<file path="config.mk">
export PLATFORM = ihp-sg13g2
export DESIGN_NAME = rom_scanner_flat
export DESIGN_NICKNAME = d
export VERILOG_FILES = /design/src/rtl/rom_scanner_if.sv /design/src/rtl/rom_scanner.sv /design/src/flat_wrapper.sv
export SDC_FILE = /design/constraint.sdc
export NUM_CORES = 1
export LEC_CHECK = 0
export BUFFER_PORTS_ARGS = -buffer_cell sg13g2_buf_2
export CAP_MARGIN = 0
export CORE_MARGIN = 20
export CORE_UTILIZATION = 37
export CTS_CLUSTER_DIAMETER = 30
export DETAILED_ROUTE_END_ITERATION = 10
export PLACE_DENSITY = 0.62
export SYNTH_ARGS = -nofsm -noshare
export SYNTH_HDL_FRONTEND = slang
export SYNTH_SLANG_ARGS = --single-unit
export TNS_END_PERCENT = 50
</file>
<file path="constraint.sdc">
create_clock -name clk -period 2.7 [get_ports clk]
set_clock_uncertainty 0.15 [all_clocks]
set_input_delay 0.54 -clock clk [delete_from_list [all_inputs] [get_ports clk]]
set_output_delay 0.54 -clock clk [all_outputs]
set_load 0.1 [all_outputs]
</file>
<file path="src/rtl/rom_scanner_if.sv">
// Socket-side bundle for rom_scanner: key/mode controls in, chip pins and status out.
interface rom_scanner_if #(
    parameter int DATA_WIDTH    = 8,
    parameter int ADDRESS_WIDTH = 9
);
    logic                     enable;
    logic                     mode;
    logic                     start;
    logic                     increment_address;
    logic                     decrement_address;
    logic [DATA_WIDTH-1:0]    data_line_in;
    logic [3:0]               operation;
    logic [ADDRESS_WIDTH-1:0] address_line;
    logic [DATA_WIDTH-1:0]    data_line;
    logic                     data_valid;
    logic                     busy;
    logic                     scan_done;

    modport master (
        output enable, mode, start, increment_address, decrement_address, data_line_in,
        input  operation, address_line, data_line, data_valid, busy, scan_done
    );

    modport slave (
        input  enable, mode, start, increment_address, decrement_address, data_line_in,
        output operation, address_line, data_line, data_valid, busy, scan_done
    );
endinterface

</file>
<file path="src/rtl/rom_scanner.sv">
// ROM reader for 556PT4/PT5 sockets: manual key stepping or full auto scan,
// with an address-settle delay before each data sample.
module rom_scanner #(
    parameter int       DATA_WIDTH     = 8,
    parameter int       ADDRESS_WIDTH  = 9,
    parameter int       MAX_ADDRESS    = 2**ADDRESS_WIDTH - 1,
    parameter int       SETTLE_CYCLES  = 4,
    parameter bit [3:0] READ_OPERATION = 4'b1100
) (
    input  logic           clk,
    input  logic           reset,
    rom_scanner_if.slave   bus
);

    typedef enum logic [2:0] {IDLE, SETTLE, SAMPLE, ADVANCE, DONE} state_t;

    localparam int                       CNT_W       = $clog2(SETTLE_CYCLES + 1);
    localparam logic [CNT_W-1:0]         SETTLE_LOAD = CNT_W'(SETTLE_CYCLES);
    localparam logic [ADDRESS_WIDTH-1:0] LAST_ADDR   = ADDRESS_WIDTH'(MAX_ADDRESS);

    state_t                   state, state_next;
    logic [ADDRESS_WIDTH-1:0] address, address_next;
    logic [CNT_W-1:0]         settle_cnt, settle_cnt_next;
    logic                     auto_scan, auto_scan_next;
    logic [DATA_WIDTH-1:0]    data_q;
    logic [3:0]               operation_q;
    logic                     valid_q, valid_next;
    logic                     done_q, done_next;
    logic                     capture;
    logic                     inc_q, dec_q, start_q;
    logic                     inc_evt, dec_evt, start_evt;

    // Key levels are compared with last clock's sample so a held key steps once.
    assign inc_evt   = bus.increment_address & ~inc_q;
    assign dec_evt   = bus.decrement_address & ~dec_q;
    assign start_evt = bus.start & ~start_q;

    always_comb begin
        // NOTE: every signal gets a default before the case so no path infers a latch.
        state_next      = state;
        address_next    = address;
        settle_cnt_next = settle_cnt;
        auto_scan_next  = auto_scan;
        capture         = 1'b0;
        valid_next      = 1'b0;
        done_next       = 1'b0;

        if (!bus.enable) begin
            state_next = IDLE;
        end else begin
            case (state)
                IDLE: begin
                    if (bus.mode) begin
                        if (start_evt) begin
                            address_next    = '0;
                            auto_scan_next  = 1'b1;
                            settle_cnt_next = SETTLE_LOAD;
                            state_next      = SETTLE;
                        end
                    end else if (inc_evt && !dec_evt) begin
                        address_next    = (address == LAST_ADDR) ? '0 : address + ADDRESS_WIDTH'(1);
                        auto_scan_next  = 1'b0;
                        settle_cnt_next = SETTLE_LOAD;
                        state_next      = SETTLE;
                    end else if (dec_evt && !inc_evt) begin
                        address_next    = (address == '0) ? LAST_ADDR : address - ADDRESS_WIDTH'(1);
                        auto_scan_next  = 1'b0;
                        settle_cnt_next = SETTLE_LOAD;
                        state_next      = SETTLE;
                    end
                end
                SETTLE: begin
                    if (settle_cnt == CNT_W'(1)) state_next = SAMPLE;
                    else settle_cnt_next = settle_cnt - CNT_W'(1);
                end
                SAMPLE: begin
                    capture    = 1'b1;
                    valid_next = 1'b1;
                    if (!auto_scan)              state_next = IDLE;
                    else if (address == LAST_ADDR) state_next = DONE;
                    else                         state_next = ADVANCE;
                end
                ADVANCE: begin
                    address_next    = address + ADDRESS_WIDTH'(1);
                    settle_cnt_next = SETTLE_LOAD;
                    state_next      = SETTLE;
                end
                DONE: begin
                    done_next    = 1'b1;
                    address_next = '0;
                    state_next   = IDLE;
                end
                default: state_next = IDLE;
            endcase
        end
    end

    // NOTE: sequential state uses non-blocking assignments so all registers update together.
    always_ff @(posedge clk or posedge reset) begin
        if (reset) begin
            state       <= IDLE;
            address     <= '0;
            settle_cnt  <= '0;
            auto_scan   <= 1'b0;
            data_q      <= '0;
            operation_q <= 4'b0000;
            valid_q     <= 1'b0;
            done_q      <= 1'b0;
            inc_q       <= 1'b0;
            dec_q       <= 1'b0;
            start_q     <= 1'b0;
        end else begin
            state       <= state_next;
            address     <= address_next;
            settle_cnt  <= settle_cnt_next;
            auto_scan   <= auto_scan_next;
            valid_q     <= valid_next;
            done_q      <= done_next;
            operation_q <= bus.enable ? READ_OPERATION : 4'b0000;
            inc_q       <= bus.increment_address;
            dec_q       <= bus.decrement_address;
            start_q     <= bus.start;
            if (capture) data_q <= bus.data_line_in;
        end
    end

    assign bus.operation    = operation_q;
    assign bus.address_line = address;
    assign bus.data_line    = data_q;
    assign bus.data_valid   = valid_q;
    assign bus.scan_done    = done_q;
    assign bus.busy         = (state != IDLE);

endmodule

</file>
<file path="src/flat_wrapper.sv">
// flat-port wrapper written by rule: the top's interface ports become plain ports
module rom_scanner_flat 
#(
    parameter int       DATA_WIDTH     = 8,
    parameter int       ADDRESS_WIDTH  = 9,
    parameter int       MAX_ADDRESS    = 2**ADDRESS_WIDTH - 1,
    parameter int       SETTLE_CYCLES  = 4,
    parameter bit [3:0] READ_OPERATION = 4'b1100
)
  (clk, reset, bus_enable, bus_mode, bus_start, bus_increment_address, bus_decrement_address, bus_data_line_in, bus_operation, bus_address_line, bus_data_line, bus_data_valid, bus_busy, bus_scan_done);
  rom_scanner_if #(.DATA_WIDTH(DATA_WIDTH), .ADDRESS_WIDTH(ADDRESS_WIDTH)) bus_i ();
  input  logic clk;
  input  logic reset;
  input wire logic [$bits(bus_i.enable)-1:0] bus_enable;
  input wire logic [$bits(bus_i.mode)-1:0] bus_mode;
  input wire logic [$bits(bus_i.start)-1:0] bus_start;
  input wire logic [$bits(bus_i.increment_address)-1:0] bus_increment_address;
  input wire logic [$bits(bus_i.decrement_address)-1:0] bus_decrement_address;
  input wire logic [$bits(bus_i.data_line_in)-1:0] bus_data_line_in;
  output wire logic [$bits(bus_i.operation)-1:0] bus_operation;
  output wire logic [$bits(bus_i.address_line)-1:0] bus_address_line;
  output wire logic [$bits(bus_i.data_line)-1:0] bus_data_line;
  output wire logic [$bits(bus_i.data_valid)-1:0] bus_data_valid;
  output wire logic [$bits(bus_i.busy)-1:0] bus_busy;
  output wire logic [$bits(bus_i.scan_done)-1:0] bus_scan_done;
  assign bus_i.enable = bus_enable;
  assign bus_i.mode = bus_mode;
  assign bus_i.start = bus_start;
  assign bus_i.increment_address = bus_increment_address;
  assign bus_i.decrement_address = bus_decrement_address;
  assign bus_i.data_line_in = bus_data_line_in;
  assign bus_operation = bus_i.operation;
  assign bus_address_line = bus_i.address_line;
  assign bus_data_line = bus_i.data_line;
  assign bus_data_valid = bus_i.data_valid;
  assign bus_busy = bus_i.busy;
  assign bus_scan_done = bus_i.scan_done;
  rom_scanner #(.DATA_WIDTH(DATA_WIDTH), .ADDRESS_WIDTH(ADDRESS_WIDTH), .MAX_ADDRESS(MAX_ADDRESS), .SETTLE_CYCLES(SETTLE_CYCLES), .READ_OPERATION(READ_OPERATION)) u_core (.clk(clk), .reset(reset), .bus(bus_i));
endmodule
</file>
==> metrics.csv, run 1 <==
stage;metric;value;unit
layout;Layout fillers;497;
sta;Period minus WS final;1.79;ns
grt;initial antenna violation count;0;
setup_path;CP Max Fanout;7;
setup_path;Worst EP required;2.65;ns
status;status;complete, no violations;
sta;Slew Viols, Final;0;
layout;Reg area;0.00147;mm^2
floorplan;Die X;133;um
sta;max-fanout violation count;0;
logic_synthesis;Synth area leaders;dfrbpq_1 46%, mux2_1 5.7%, a21oi_1 4.9%, buf_8 3.0%, nand2_1 3.0%;
logic_synthesis;Synth area leader;dfrbpq_1;
pwr;peak supply drop;0.00279;V
layout;Area Overhead vs Synth;12.8;%
sta;# setup viols final;0;
floorplan;Die Height;133;um
logic_synthesis;Yosys reg bits;30;
layout;most frequent cells in the layout;36 x buf_2, 30 x dfrbpq_1, 17 x a21oi_1;
logic_synthesis;Post-Syn Instances;191;
layout;fin util;0.448;
detailed_routing;antenna viol nets, final;0;
hold_path;Hold Startpoint;u_core.auto_scan;
floorplan;I/O pin total;39;
cts;Root Driver;buf_4;
sta;headroom to the max-slew limit;0.846;
cts;Clock Path Buffers;2;
placement;PortBufs;36;
cts;Clk Latency, worst-skew pair;0.22;ns
hold_path;worst min path class;reg2reg;
logic_synthesis;Yosys cell types;36;
detailed_routing;Avg Vias per Cell;6.12;
logic_synthesis;Yosys top cell area share;0.462;
grt;Overall Global Routing Usage;0.0475;
sta;Post-Route Setup TNS;0;ns
floorplan;# Taps;0;
detailed_routing;routed wl Metal4;76;um
detailed_routing;Initial DRT Pass Iterations;4;
cts;clk sinks;30;
detailed_routing;Metal3 wire len;2.89;mm
layout;multi-input combinational cell area;0.00148;mm^2
logic_synthesis;Post-Syn Area per Cell;16.6;um^2
cts;Resized Gates After CTS;0;
floorplan;full die area;0.0176;mm^2
detailed_routing;Metal2 WL;2.90;mm
layout;most common cell after layout, fill and taps aside;buf_2;
sta;Peak Freq;557;MHz
hold_path;WHS Path Cells;2;
cts;Post-CTS Hold Fix Bufs;0;
setup_path;Worst Setup End Kind;register;
layout;Net count, final;255;
cts;CTS buffer count;9;
setup_path;Critical Path AT;1.74;ns
logic_synthesis;Main synth FF type;dfrbpq_1;
setup_path;FF-to-FF Start;u_core.state[2];
grt;first-pass GRT wire length;9.14;mm
detailed_routing;Iteration-0 DRC Markers;57;
floorplan;CORE AREA;0.00801;mm^2
cts;CTS tree;built;
logic_synthesis;Ys Warns;1;
sta;unrepaired setup endpoints after global routing;no;
logic_synthesis;register area share after synthesis;0.462;
floorplan;Starting Density;0.397;
pwr;total power divided by cell area;405;mW/mm^2
cts;CTS clk-pin slew, worst paths;0.04;ns
placement;Final HPWL DP;4.49;mm
sta;Worst-Margin Slew;0.385;ns
detailed_routing;DRC;0;
grt;vias in the first global route;1542;
placement;Place WS;0.687;ns
setup_path;critical path class;in2reg;
sta;final worst-path cycle share;0.664;
sta;Hold Violations, Final;0;
placement;routability cong.;0.505;
layout;Ant. Diodes;0;
floorplan;Rows;23;
hold_path;Hold EP;u_core.state[2];
setup_path;r2r setup slk;0.98;ns
cts;postcts setup bufs;0;
detailed_routing;aggregate routed wire length;5.86;mm
setup_path;CP Launch Type;input port;
grt;grt ovf;0;
detailed_routing;DR vias;1469;
setup_path;worst reg-to-reg path cell count;8;
detailed_routing;DR top layer;Metal4;
detailed_routing;Wirelength per Cell;24.4;um
job;max-cap check violation count;0;
logic_synthesis;Mapped Area;0.00318;mm^2
pwr;LEAKAGE;0.289;uW
cts;CTS HTree Levels;3;
layout;share of layout cells above drive strength 1;0.238;
sta;Final WS setup;0.906;ns
setup_path;reg-to-reg critical path endpoint;u_core.bus.address_line[1];
grt;largest net degree at the start of global routing;9;
sta;Hold Slack;0.159;ns
==> through the flow <==
step / power, uW / cells / instance area [um^2]
finish: 1450 / 240 / 3590
global route: 1520 / 240 / 3590
CTS: 1470 / 240 / 3590
detailed placement: 1230 / 229 / 3450
global placement: 1230 / 229 / 3450
floorplan: 1140 / 192 / 3190
==> registers in the layout, indices dropped and copies added, names as in the netlist <==
register,cells
u_core.state,3
u_core.start_q,1
u_core.bus.data_line,8
u_core.bus.operation,1
u_core.bus.scan_done,1
u_core.settle_cnt,3
u_core.dec_q,1
u_core.bus.address_line,9
u_core.inc_q,1
u_core.bus.data_valid,1
u_core.auto_scan,1
==> critical path, cell delays in order <==
cell and delay [ns]:
buf_2 0.06, nor2b_2 0.11, xnor2_1 0.14, or4_2 0.15, nand3_1 0.30, buf_1 0.20, nor4_1 0.16, nand2b_1 0.10
==> cell type report <==
type                    instances  area share
multi-input cells             137       0.413
flip-flops and latches         30       0.410
clock inverters                 2     0.00303
tie cells                       2     0.00405
repair buffers                 48       0.115
clock buffers                   9      0.0364
inverters                      12      0.0182
==> worst max-delay path by stage <==
stage / from / to / slack [ns] / cells after the start
CTS: u_core.state[2] / bus_busy / 0.90 / 4
global route: u_core.state[2] / bus_busy / 0.81 / 4
floorplan: u_core.bus.address_line[1] / u_core.bus.address_line[7] / 1.06 / 7
finish: bus_increment_address / u_core.bus.address_line[1] / 0.91 / 8
global placement: bus_increment_address / u_core.bus.address_line[1] / 0.70 / 8
detailed placement: bus_increment_address / u_core.bus.address_line[1] / 0.69 / 8
==> metal layers <==
metal / vias to the layer above / track usage
Metal2: 658 / 0.109
Metal5: - / 0
Metal3: 16 / 0.0837
Metal4: 0 / 0
Metal1: 795 / -
==> power by group <==
part	total (uW)	switching [uW]	internal (uW)
sequential	752	49.7	702
clock	234	110	124
combinational	468	348	121
total	1450	507	947
==> kinds of logic (layout without fill, tap and decap cells) <==
logic type,after synthesis,count (layout),synth area share
compound gates,41,41,0.133
mux,10,10,0.0571
simple gates,84,84,0.267
flops,30,30,0.462
buf+inv,23,71,0.0691
xor+xnor,2,2,0.00913
other cells,1,2,0.00228
==> Yosys cell counts (4+ instances only) <==
library cell   n
dfrbpq_1      30
a21oi_1       17
nand2_1       13
inv_1         12
nor2_1        11
mux2_1        10
o21ai_1       10
nand2b_1       8
nand3_1        8
a21o_1         6
and2_1         6
buf_1          5
nand4_1        5
nor4_1         5
a22oi_1        4
buf_8          4
nor3_1         4
nor3_2         4
No activity file was read; power rests on OpenSTA's default activity.
==> run 2: changes to the inputs <==
--- a/config.mk
+++ b/config.mk
@@ -11,7 +11,7 @@
 export CORE_UTILIZATION = 37
 export CTS_CLUSTER_DIAMETER = 30
 export DETAILED_ROUTE_END_ITERATION = 10
-export PLACE_DENSITY = 0.62
+export PLACE_DENSITY = 0.64
 export SYNTH_ARGS = -nofsm -noshare
 export SYNTH_HDL_FRONTEND = slang
 export SYNTH_SLANG_ARGS = --single-unit
==> constraint.sdc (replaced) <==
create_clock -name clk -period 1.6 [get_ports clk]
set_clock_uncertainty 0.15 [all_clocks]
set_input_delay 0.32 -clock clk [delete_from_list [all_inputs] [get_ports clk]]
set_output_delay 0.32 -clock clk [all_outputs]
set_load 0.1 [all_outputs]
==> metrics.csv, run 2 (synthesis gave the netlist of run 1 again) <==
stage;metric;value;unit;change
cts;Resized Gates After CTS;0;;unchanged
status;status;complete, no violations;;unchanged
sta;headroom to the max-slew limit;0.907;;was 0.846
placement;Final HPWL DP;4.68;mm;was 4.49 mm
layout;Layout fillers;486;;was 497
detailed_routing;Iteration-0 DRC Markers;109;;was 57
cts;Root Driver;buf_4;;unchanged
pwr;peak supply drop;0.00568;V;was 0.00279 V
setup_path;r2r setup slk;0.13;ns;was 0.98 ns
setup_path;Critical Path AT;1.02;ns;was 1.74 ns
floorplan;Die X;133;um;unchanged
hold_path;worst min path class;in2reg;;was reg2reg
grt;GR Layer Usage Metal3;0.0750;;was 0.0837
layout;share of layout cells above drive strength 1;0.254;;was 0.238
grt;Overall Global Routing Usage;0.0490;;was 0.0475
floorplan;Rows;23;;unchanged
sta;max-fanout violation count;0;;unchanged
sta;Peak Freq;670;MHz;
job;max-cap check violation count;0;;unchanged
setup_path;critical path class;reg2out;;was in2reg
grt;largest net degree at the start of global routing;9;;unchanged
sta;Hold Violations, Final;0;;unchanged
cts;Clock Path Buffers;2;;unchanged
floorplan;Starting Density;0.397;;unchanged
placement;PortBufs;36;;unchanged
setup_path;reg-to-reg critical path endpoint;u_core.bus.address_line[8];;was u_core.bus.address_line[1]
detailed_routing;antenna viol nets, final;0;;unchanged
floorplan;full die area;0.0176;mm^2;unchanged
layout;Post-Layout Cell Count;256;;was 240
detailed_routing;aggregate routed wire length;5.99;mm;was 5.86 mm
cts;postcts setup bufs;0;;unchanged
cts;clk sinks;30;;unchanged
hold_path;Hold Startpoint;bus_start;;was u_core.auto_scan
layout;most common cell after layout, fill and taps aside;buf_2;;unchanged
floorplan;CORE AREA;0.00801;mm^2;unchanged
cts;CTS HTree Levels;3;;unchanged
cts;Post-CTS Hold Fix Bufs;0;;unchanged
detailed_routing;Avg Vias per Cell;6.09;;was 6.12
setup_path;FF-to-FF Start;u_core.state[0];;was u_core.state[2]
layout;Ant. Diodes;0;;unchanged
sta;Period minus WS final;1.49;ns;
layout;Area Overhead vs Synth;17.1;%;was 12.8%
grt;first-pass GRT wire length;9.55;mm;was 9.14 mm
detailed_routing;Initial DRT Pass Iterations;4;;unchanged
setup_path;CP Launch Type;register;;was input port
sta;# setup viols final;0;;unchanged
layout;Net count, final;266;;was 255
cts;Clk Latency, worst-skew pair;0.22;ns;about the same
setup_path;Worst EP required;1.13;ns;was 2.65 ns
floorplan;I/O pin total;39;;unchanged
sta;Worst-Margin Slew;0.232;ns;was 0.385 ns
pwr;total power divided by cell area;676;mW/mm^2;was 405 mW/mm^2
sta;Post-Route Setup TNS;0;ns;unchanged
sta;unrepaired setup endpoints after global routing;no;;unchanged
setup_path;CP Max Fanout;8;;was 7
pwr;LEAKAGE;0.285;uW;was 0.289 uW
sta;Slew Viols, Final;0;;unchanged
layout;max reg flops;9;;unchanged
setup_path;Worst Setup End Kind;output port;;was register
floorplan;Die Height;133;um;unchanged
cts;CTS tree;built;;unchanged
setup_path;worst reg-to-reg path cell count;8;;unchanged
detailed_routing;DRC;0;;unchanged
hold_path;Hold EP;u_core.start_q;;was u_core.state[2]
floorplan;# Taps;0;;unchanged
grt;Metal4 Track Usage GR;0;;unchanged
grt;initial antenna violation count;0;;unchanged
grt;grt ovf;0;;unchanged
layout;most frequent cells in the layout;41 x buf_2, 28 x dfrbpq_1, 23 x buf_1;;was 36 x buf_2, 30 x dfrbpq_1, 17 x a21oi_1
layout;Reg area;0.00147;mm^2;about the same
grt;GR Util Metal2;0.128;;was 0.109
hold_path;WHS Path Cells;1;;was 2
cts;CTS clk-pin slew, worst paths;0.04;ns;about the same
placement;dpl cells;240;;was 229
grt;Most Crowded Layer GR;Metal2;;unchanged
layout;multi-input combinational cell area;0.00149;mm^2;was 0.00148 mm^2
detailed_routing;DR vias;1560;;was 1469
sta;final worst-path cycle share;0.932;;
detailed_routing;Wirelength per Cell;23.4;um;was 24.4 um
cts;CTS buffer count;9;;unchanged
grt;vias in the first global route;1558;;was 1542
placement;routability cong.;0.490;;was 0.505
## run 2: cell count changes in the layout (fill, tap and decap cells not counted), sizes merged
| cell | before | now |
|---|---|---|
| buf | 57 | 73 |
## run 2: how the worst max path moves through the flow
stage          slack [ns]                  startpoint  cells after the start                          to
2_1_floorplan       0.005  u_core.bus.address_line[2]                      6  u_core.bus.address_line[7]
3_3_place_gp        0.007       bus_increment_address                      8  u_core.bus.address_line[8]
3_5_place_dp         0.02       bus_increment_address                      8  u_core.bus.address_line[8]
4_1_cts              0.02             u_core.state[2]                      4                    bus_busy
5_1_grt             0.005             u_core.state[0]                      8  u_core.bus.address_line[8]
6_report             0.11             u_core.state[2]                      4                    bus_busy
## run 2: worst max-delay path, stage by stage (launching register included)
cell and delay [ns]:
dfrbpq_1 0.21, buf_1 0.16, nor3_2 0.16, inv_1 0.07, buf_2 0.20
## run 2: report_power, final
group	internal, uW	switching, uW
clock	244	199
sequential	1190	84.6
combinational	209	591
total	1640	875
## run 2: final cells by class
| type | instances | share of cell area |
|---|---|---|
| Clock buffer | 14 | 0.0448 |
| Multi-Input combinational cell | 137 | 0.400 |
| Tie cell | 2 | 0.00390 |
| Clock inverter | 2 | 0.00292 |
| Timing Repair Buffer | 59 | 0.135 |
| Sequential cell | 30 | 0.396 |
| Inverter | 12 | 0.0175 |
## run 2: stage by stage
step | instance area (um^2) | total power, uW | hold WS, ns | util | setup WS, ns
final | 3720 | 2520 | 0.0393 | 0.465 | 0.108
after global routing | 3720 | 2640 | 0.0173 | 0.465 | 0.00491
after CTS | 3710 | 2540 | 0.0313 | 0.463 | 0.0177
after detailed placement | 3530 | 2090 | 0.149 | 0.441 | 0.0198
after global placement | 3530 | 2080 | 0.146 | 0.441 | 0.00666
after floorplan | 3190 | 1930 | 0.126 | - | 0.00498
## run 2: per-layer routing
layer / routed length [um] / vias up
Metal1: - / 827
Metal2: 3140 / 695
Metal3: 2660 / 38
Metal4: 188 / 0
Metal5: 0 / -
==> run 3: changes to the inputs <==
--- a/config.mk
+++ b/config.mk
@@ -5,13 +5,15 @@
 export SDC_FILE = /design/constraint.sdc
 export NUM_CORES = 1
 export LEC_CHECK = 0
+export ABC_AREA = 1
 export BUFFER_PORTS_ARGS = -buffer_cell sg13g2_buf_2
 export CAP_MARGIN = 0
 export CORE_MARGIN = 20
 export CORE_UTILIZATION = 37
 export CTS_CLUSTER_DIAMETER = 30
 export DETAILED_ROUTE_END_ITERATION = 10
-export PLACE_DENSITY = 0.64
+export PLACE_DENSITY = 0.65
+export REMOVE_ABC_BUFFERS = 1
 export SYNTH_ARGS = -nofsm -noshare
 export SYNTH_HDL_FRONTEND = slang
 export SYNTH_SLANG_ARGS = --single-unit
==> metrics.csv, run 3 <==
stage;metric;value;unit;change
logic_synthesis;register area share after synthesis;0.506;;was 0.462
cts;CTS clk-pin slew, worst paths;0.04;ns;about the same
cts;Clk Latency, worst-skew pair;0.21;ns;was 0.22 ns
floorplan;Die X;129;um;was 133 um
pwr;LEAKAGE;0.260;uW;was 0.285 uW
cts;Resized Gates After CTS;0;;unchanged
hold_path;WHS Path Cells;1;;unchanged
pwr;total power divided by cell area;999;mW/mm^2;was 676 mW/mm^2
pwr;peak supply drop;0.00781;V;was 0.00568 V
logic_synthesis;Yosys reg bits;30;;unchanged
cts;Clock Path Buffers;2;;unchanged
setup_path;FF-to-FF Start;u_core.bus.address_line[2];;was u_core.state[0]
layout;Net count, final;260;;was 266
floorplan;Die Height;129;um;was 133 um
floorplan;I/O pin total;39;;unchanged
logic_synthesis;Ys Warns;1;;unchanged
sta;Final WS setup;0.236;ns;was 0.108 ns
layout;most frequent cells in the layout;36 x buf_2, 31 x nand2_1, 30 x dfrbpq_1;;was 41 x buf_2, 28 x dfrbpq_1, 23 x buf_1
layout;multi-input combinational cell area;0.00121;mm^2;was 0.00149 mm^2
hold_path;Hold Startpoint;bus_decrement_address;;was bus_start
cts;postcts setup bufs;0;;unchanged
job;max-cap check violation count;0;;unchanged
sta;Period minus WS final;1.36;ns;was 1.49 ns
layout;most common cell after layout, fill and taps aside;buf_2;;unchanged
layout;Area Overhead vs Synth;17.8;%;was 17.1%
setup_path;r2r setup slk;0.24;ns;was 0.13 ns
logic_synthesis;Mapped Area;0.00290;mm^2;was 0.00318 mm^2
sta;headroom to the max-slew limit;0.912;;was 0.907
grt;Overall Global Routing Usage;0.0458;;was 0.0490
detailed_routing;DRC;0;;unchanged
hold_path;worst min path class;in2reg;;unchanged
setup_path;Worst EP required;1.55;ns;was 1.13 ns
cts;Root Driver;buf_4;;unchanged
layout;Reg area;0.00147;mm^2;about the same
layout;share of layout cells above drive strength 1;0.241;;was 0.254
setup_path;reg-to-reg critical path endpoint;u_core.bus.address_line[8];;unchanged
floorplan;# Taps;0;;unchanged
sta;Worst-Margin Slew;0.220;ns;was 0.232 ns
floorplan;Rows;22;;was 23
logic_synthesis;Yosys top cell area share;0.506;;was 0.462
status;status;complete, no violations;;unchanged
cts;CTS tree;built;;unchanged
layout;max reg flops;9;;unchanged
setup_path;critical path class;reg2reg;;was reg2out
detailed_routing;Initial DRT Pass Iterations;4;;unchanged
grt;initial antenna violation count;0;;unchanged
layout;Ant. Diodes;0;;unchanged
detailed_routing;DR vias;1331;;was 1560
detailed_routing;Iteration-0 DRC Markers;38;;was 109
sta;Slew Viols, Final;0;;unchanged
sta;Hold Violations, Final;0;;unchanged
sta;Hold Slack;0.0523;ns;was 0.0393 ns
hold_path;Hold EP;u_core.dec_q;;was u_core.start_q
cts;CTS buffer count;9;;unchanged
floorplan;full die area;0.0165;mm^2;was 0.0176 mm^2
sta;final worst-path cycle share;0.853;;was 0.932
detailed_routing;antenna viol nets, final;0;;unchanged
sta;# setup viols final;0;;unchanged
setup_path;Worst Setup End Kind;register;;was output port
logic_synthesis;Synth area leader;dfrbpq_1;;unchanged
sta;Peak Freq;733;MHz;was 670 MHz
detailed_routing;aggregate routed wire length;4.98;mm;was 5.99 mm
layout;Post-Layout Cell Count;245;;was 256
grt;grt ovf;0;;unchanged
sta;max-fanout violation count;0;;unchanged
floorplan;CORE AREA;0.00734;mm^2;was 0.00801 mm^2
grt;largest net degree at the start of global routing;9;;unchanged
placement;dpl cells;234;;was 240
detailed_routing;Wirelength per Cell;20.3;um;was 23.4 um
placement;Place WS;0.154;ns;was 0.0198 ns
placement;Final HPWL DP;3.96;mm;was 4.68 mm
grt;vias in the first global route;1440;;was 1558
logic_synthesis;Post-Syn Instances;189;;was 191
layout;Layout fillers;452;;was 486
layout;fin util;0.466;;was 0.465
cts;clk sinks;30;;unchanged
detailed_routing;Avg Vias per Cell;5.43;;was 6.09
logic_synthesis;top cells by count, synth;31 x nand2_1, 30 x dfrbpq_1, 25 x inv_1, 18 x nand3_1, 16 x nor2_1;;was 30 x dfrbpq_1, 17 x a21oi_1, 13 x nand2_1, 12 x inv_1, 11 x nor2_1
setup_path;Critical Path AT;1.31;ns;was 1.02 ns
cts;CTS HTree Levels;3;;unchanged
setup_path;worst reg-to-reg path cell count;9;;was 8
placement;routability cong.;0.469;;was 0.490
logic_synthesis;Post-Syn Area per Cell;15.4;um^2;was 16.6 um^2
logic_synthesis;Synth area leaders;dfrbpq_1 51%, nand2_1 7.8%, mux2_1 5.6%, nand3_1 5.6%, inv_1 4.7%;;was dfrbpq_1 46%, mux2_1 5.7%, a21oi_1 4.9%, buf_8 3.0%, nand2_1 3.0%
sta;unrepaired setup endpoints after global routing;no;;unchanged
logic_synthesis;Main synth FF type;dfrbpq_1;;unchanged
setup_path;CP Max Fanout;5;;was 8
pwr;Overall Power;3420;uW;was 2520 uW
placement;PortBufs;36;;unchanged
cts;Post-CTS Hold Fix Bufs;0;;unchanged
setup_path;CP Launch Type;register;;unchanged
logic_synthesis;most common cell in the synthesized netlist;nand2_1;;was dfrbpq_1
floorplan;Starting Density;0.395;;was 0.397
logic_synthesis;Yosys cell types;24;;was 36
grt;first-pass GRT wire length;8.31;mm;was 9.55 mm
-- run 3: cell count changes in the layout (fill, tap and decap cells not counted), moves of 5 or more --
cell / delta
a21o_1: -6
a21oi_1: -7
and2_1: -5
buf_1: -10
buf_2: -5
inv_1: +13
nand2_1: +18
nand2b_1: -6
nand3_1: +10
nor2_1: +5
nor4_1: -5
-- run 3: worst max-delay path by stage --
stage | from | endpoint | cells after the start | slack [ns]
global route | u_core.bus.address_line[2] | u_core.bus.address_line[8] | 9 | 0.08
floorplan | u_core.state[2] | u_core.bus.address_line[5] | 6 | -0.14
CTS | u_core.bus.address_line[2] | u_core.bus.address_line[8] | 9 | 0.23
finish | u_core.bus.address_line[2] | u_core.bus.address_line[8] | 9 | 0.24
detailed placement | bus_decrement_address | u_core.bus.address_line[5] | 9 | 0.15
global placement | bus_decrement_address | u_core.bus.address_line[5] | 9 | 0.18
-- run 3: per-layer routing --
layer / track usage / share of wire / vias up / routed length (um)
Metal1: - / - / 746 / -
Metal2: 0.119 / 0.58 / 579 / 2870
Metal3: 0.0704 / 0.42 / 6 / 2110
Metal4: 0 / 0.0016 / 0 / 8
Metal5: 0 / 0 / - / 0
-- run 3: cells by family after synthesis --
group	after synthesis	share of synthesized area
AOI/OAI and AO/OA	27	0.0900
buffers and inverters	33	0.0738
muxes	9	0.0563
other	1	0.00250
xor gates and xnor gates	6	0.0300
DFF	30	0.506
and+or+nand+nor	83	0.241
-- run 3: area by class of cell --
| type | instances | share of cell area |
|---|---|---|
| flip-flops and latches | 30 | 0.430 |
| multi-input cells | 125 | 0.354 |
| repair buffers | 49 | 0.123 |
| inverters | 28 | 0.0472 |
| clock buffers | 9 | 0.0382 |
| tie cells | 2 | 0.00424 |
| clock inverters | 2 | 0.00318 |
-- run 3: power breakdown --
part | total [uW] | internal, uW | switching [uW]
Sequential | 1510 | 1370 | 137
Clock | 379 | 209 | 170
Combinational | 1530 | 382 | 1150
-- run 3: critical path, stage by stage (launching register included) --
cell and delay, ns:
dfrbpq_1 0.26, inv_4 0.06, nor3_2 0.11, nand3_1 0.16, nor2_2 0.12, nand3_1 0.17
nand3_1 0.08, nand2_1 0.05, nand2_1 0.04, nand2_1 0.05
-- run 3: metrics by stage --
stage               setup TNS [ns]  area [um^2]
finish                           0         3420
global route                     0         3420
detailed placement               0         3280
CTS                              0         3420
floorplan                   -0.869         2860
global placement                 0         3280
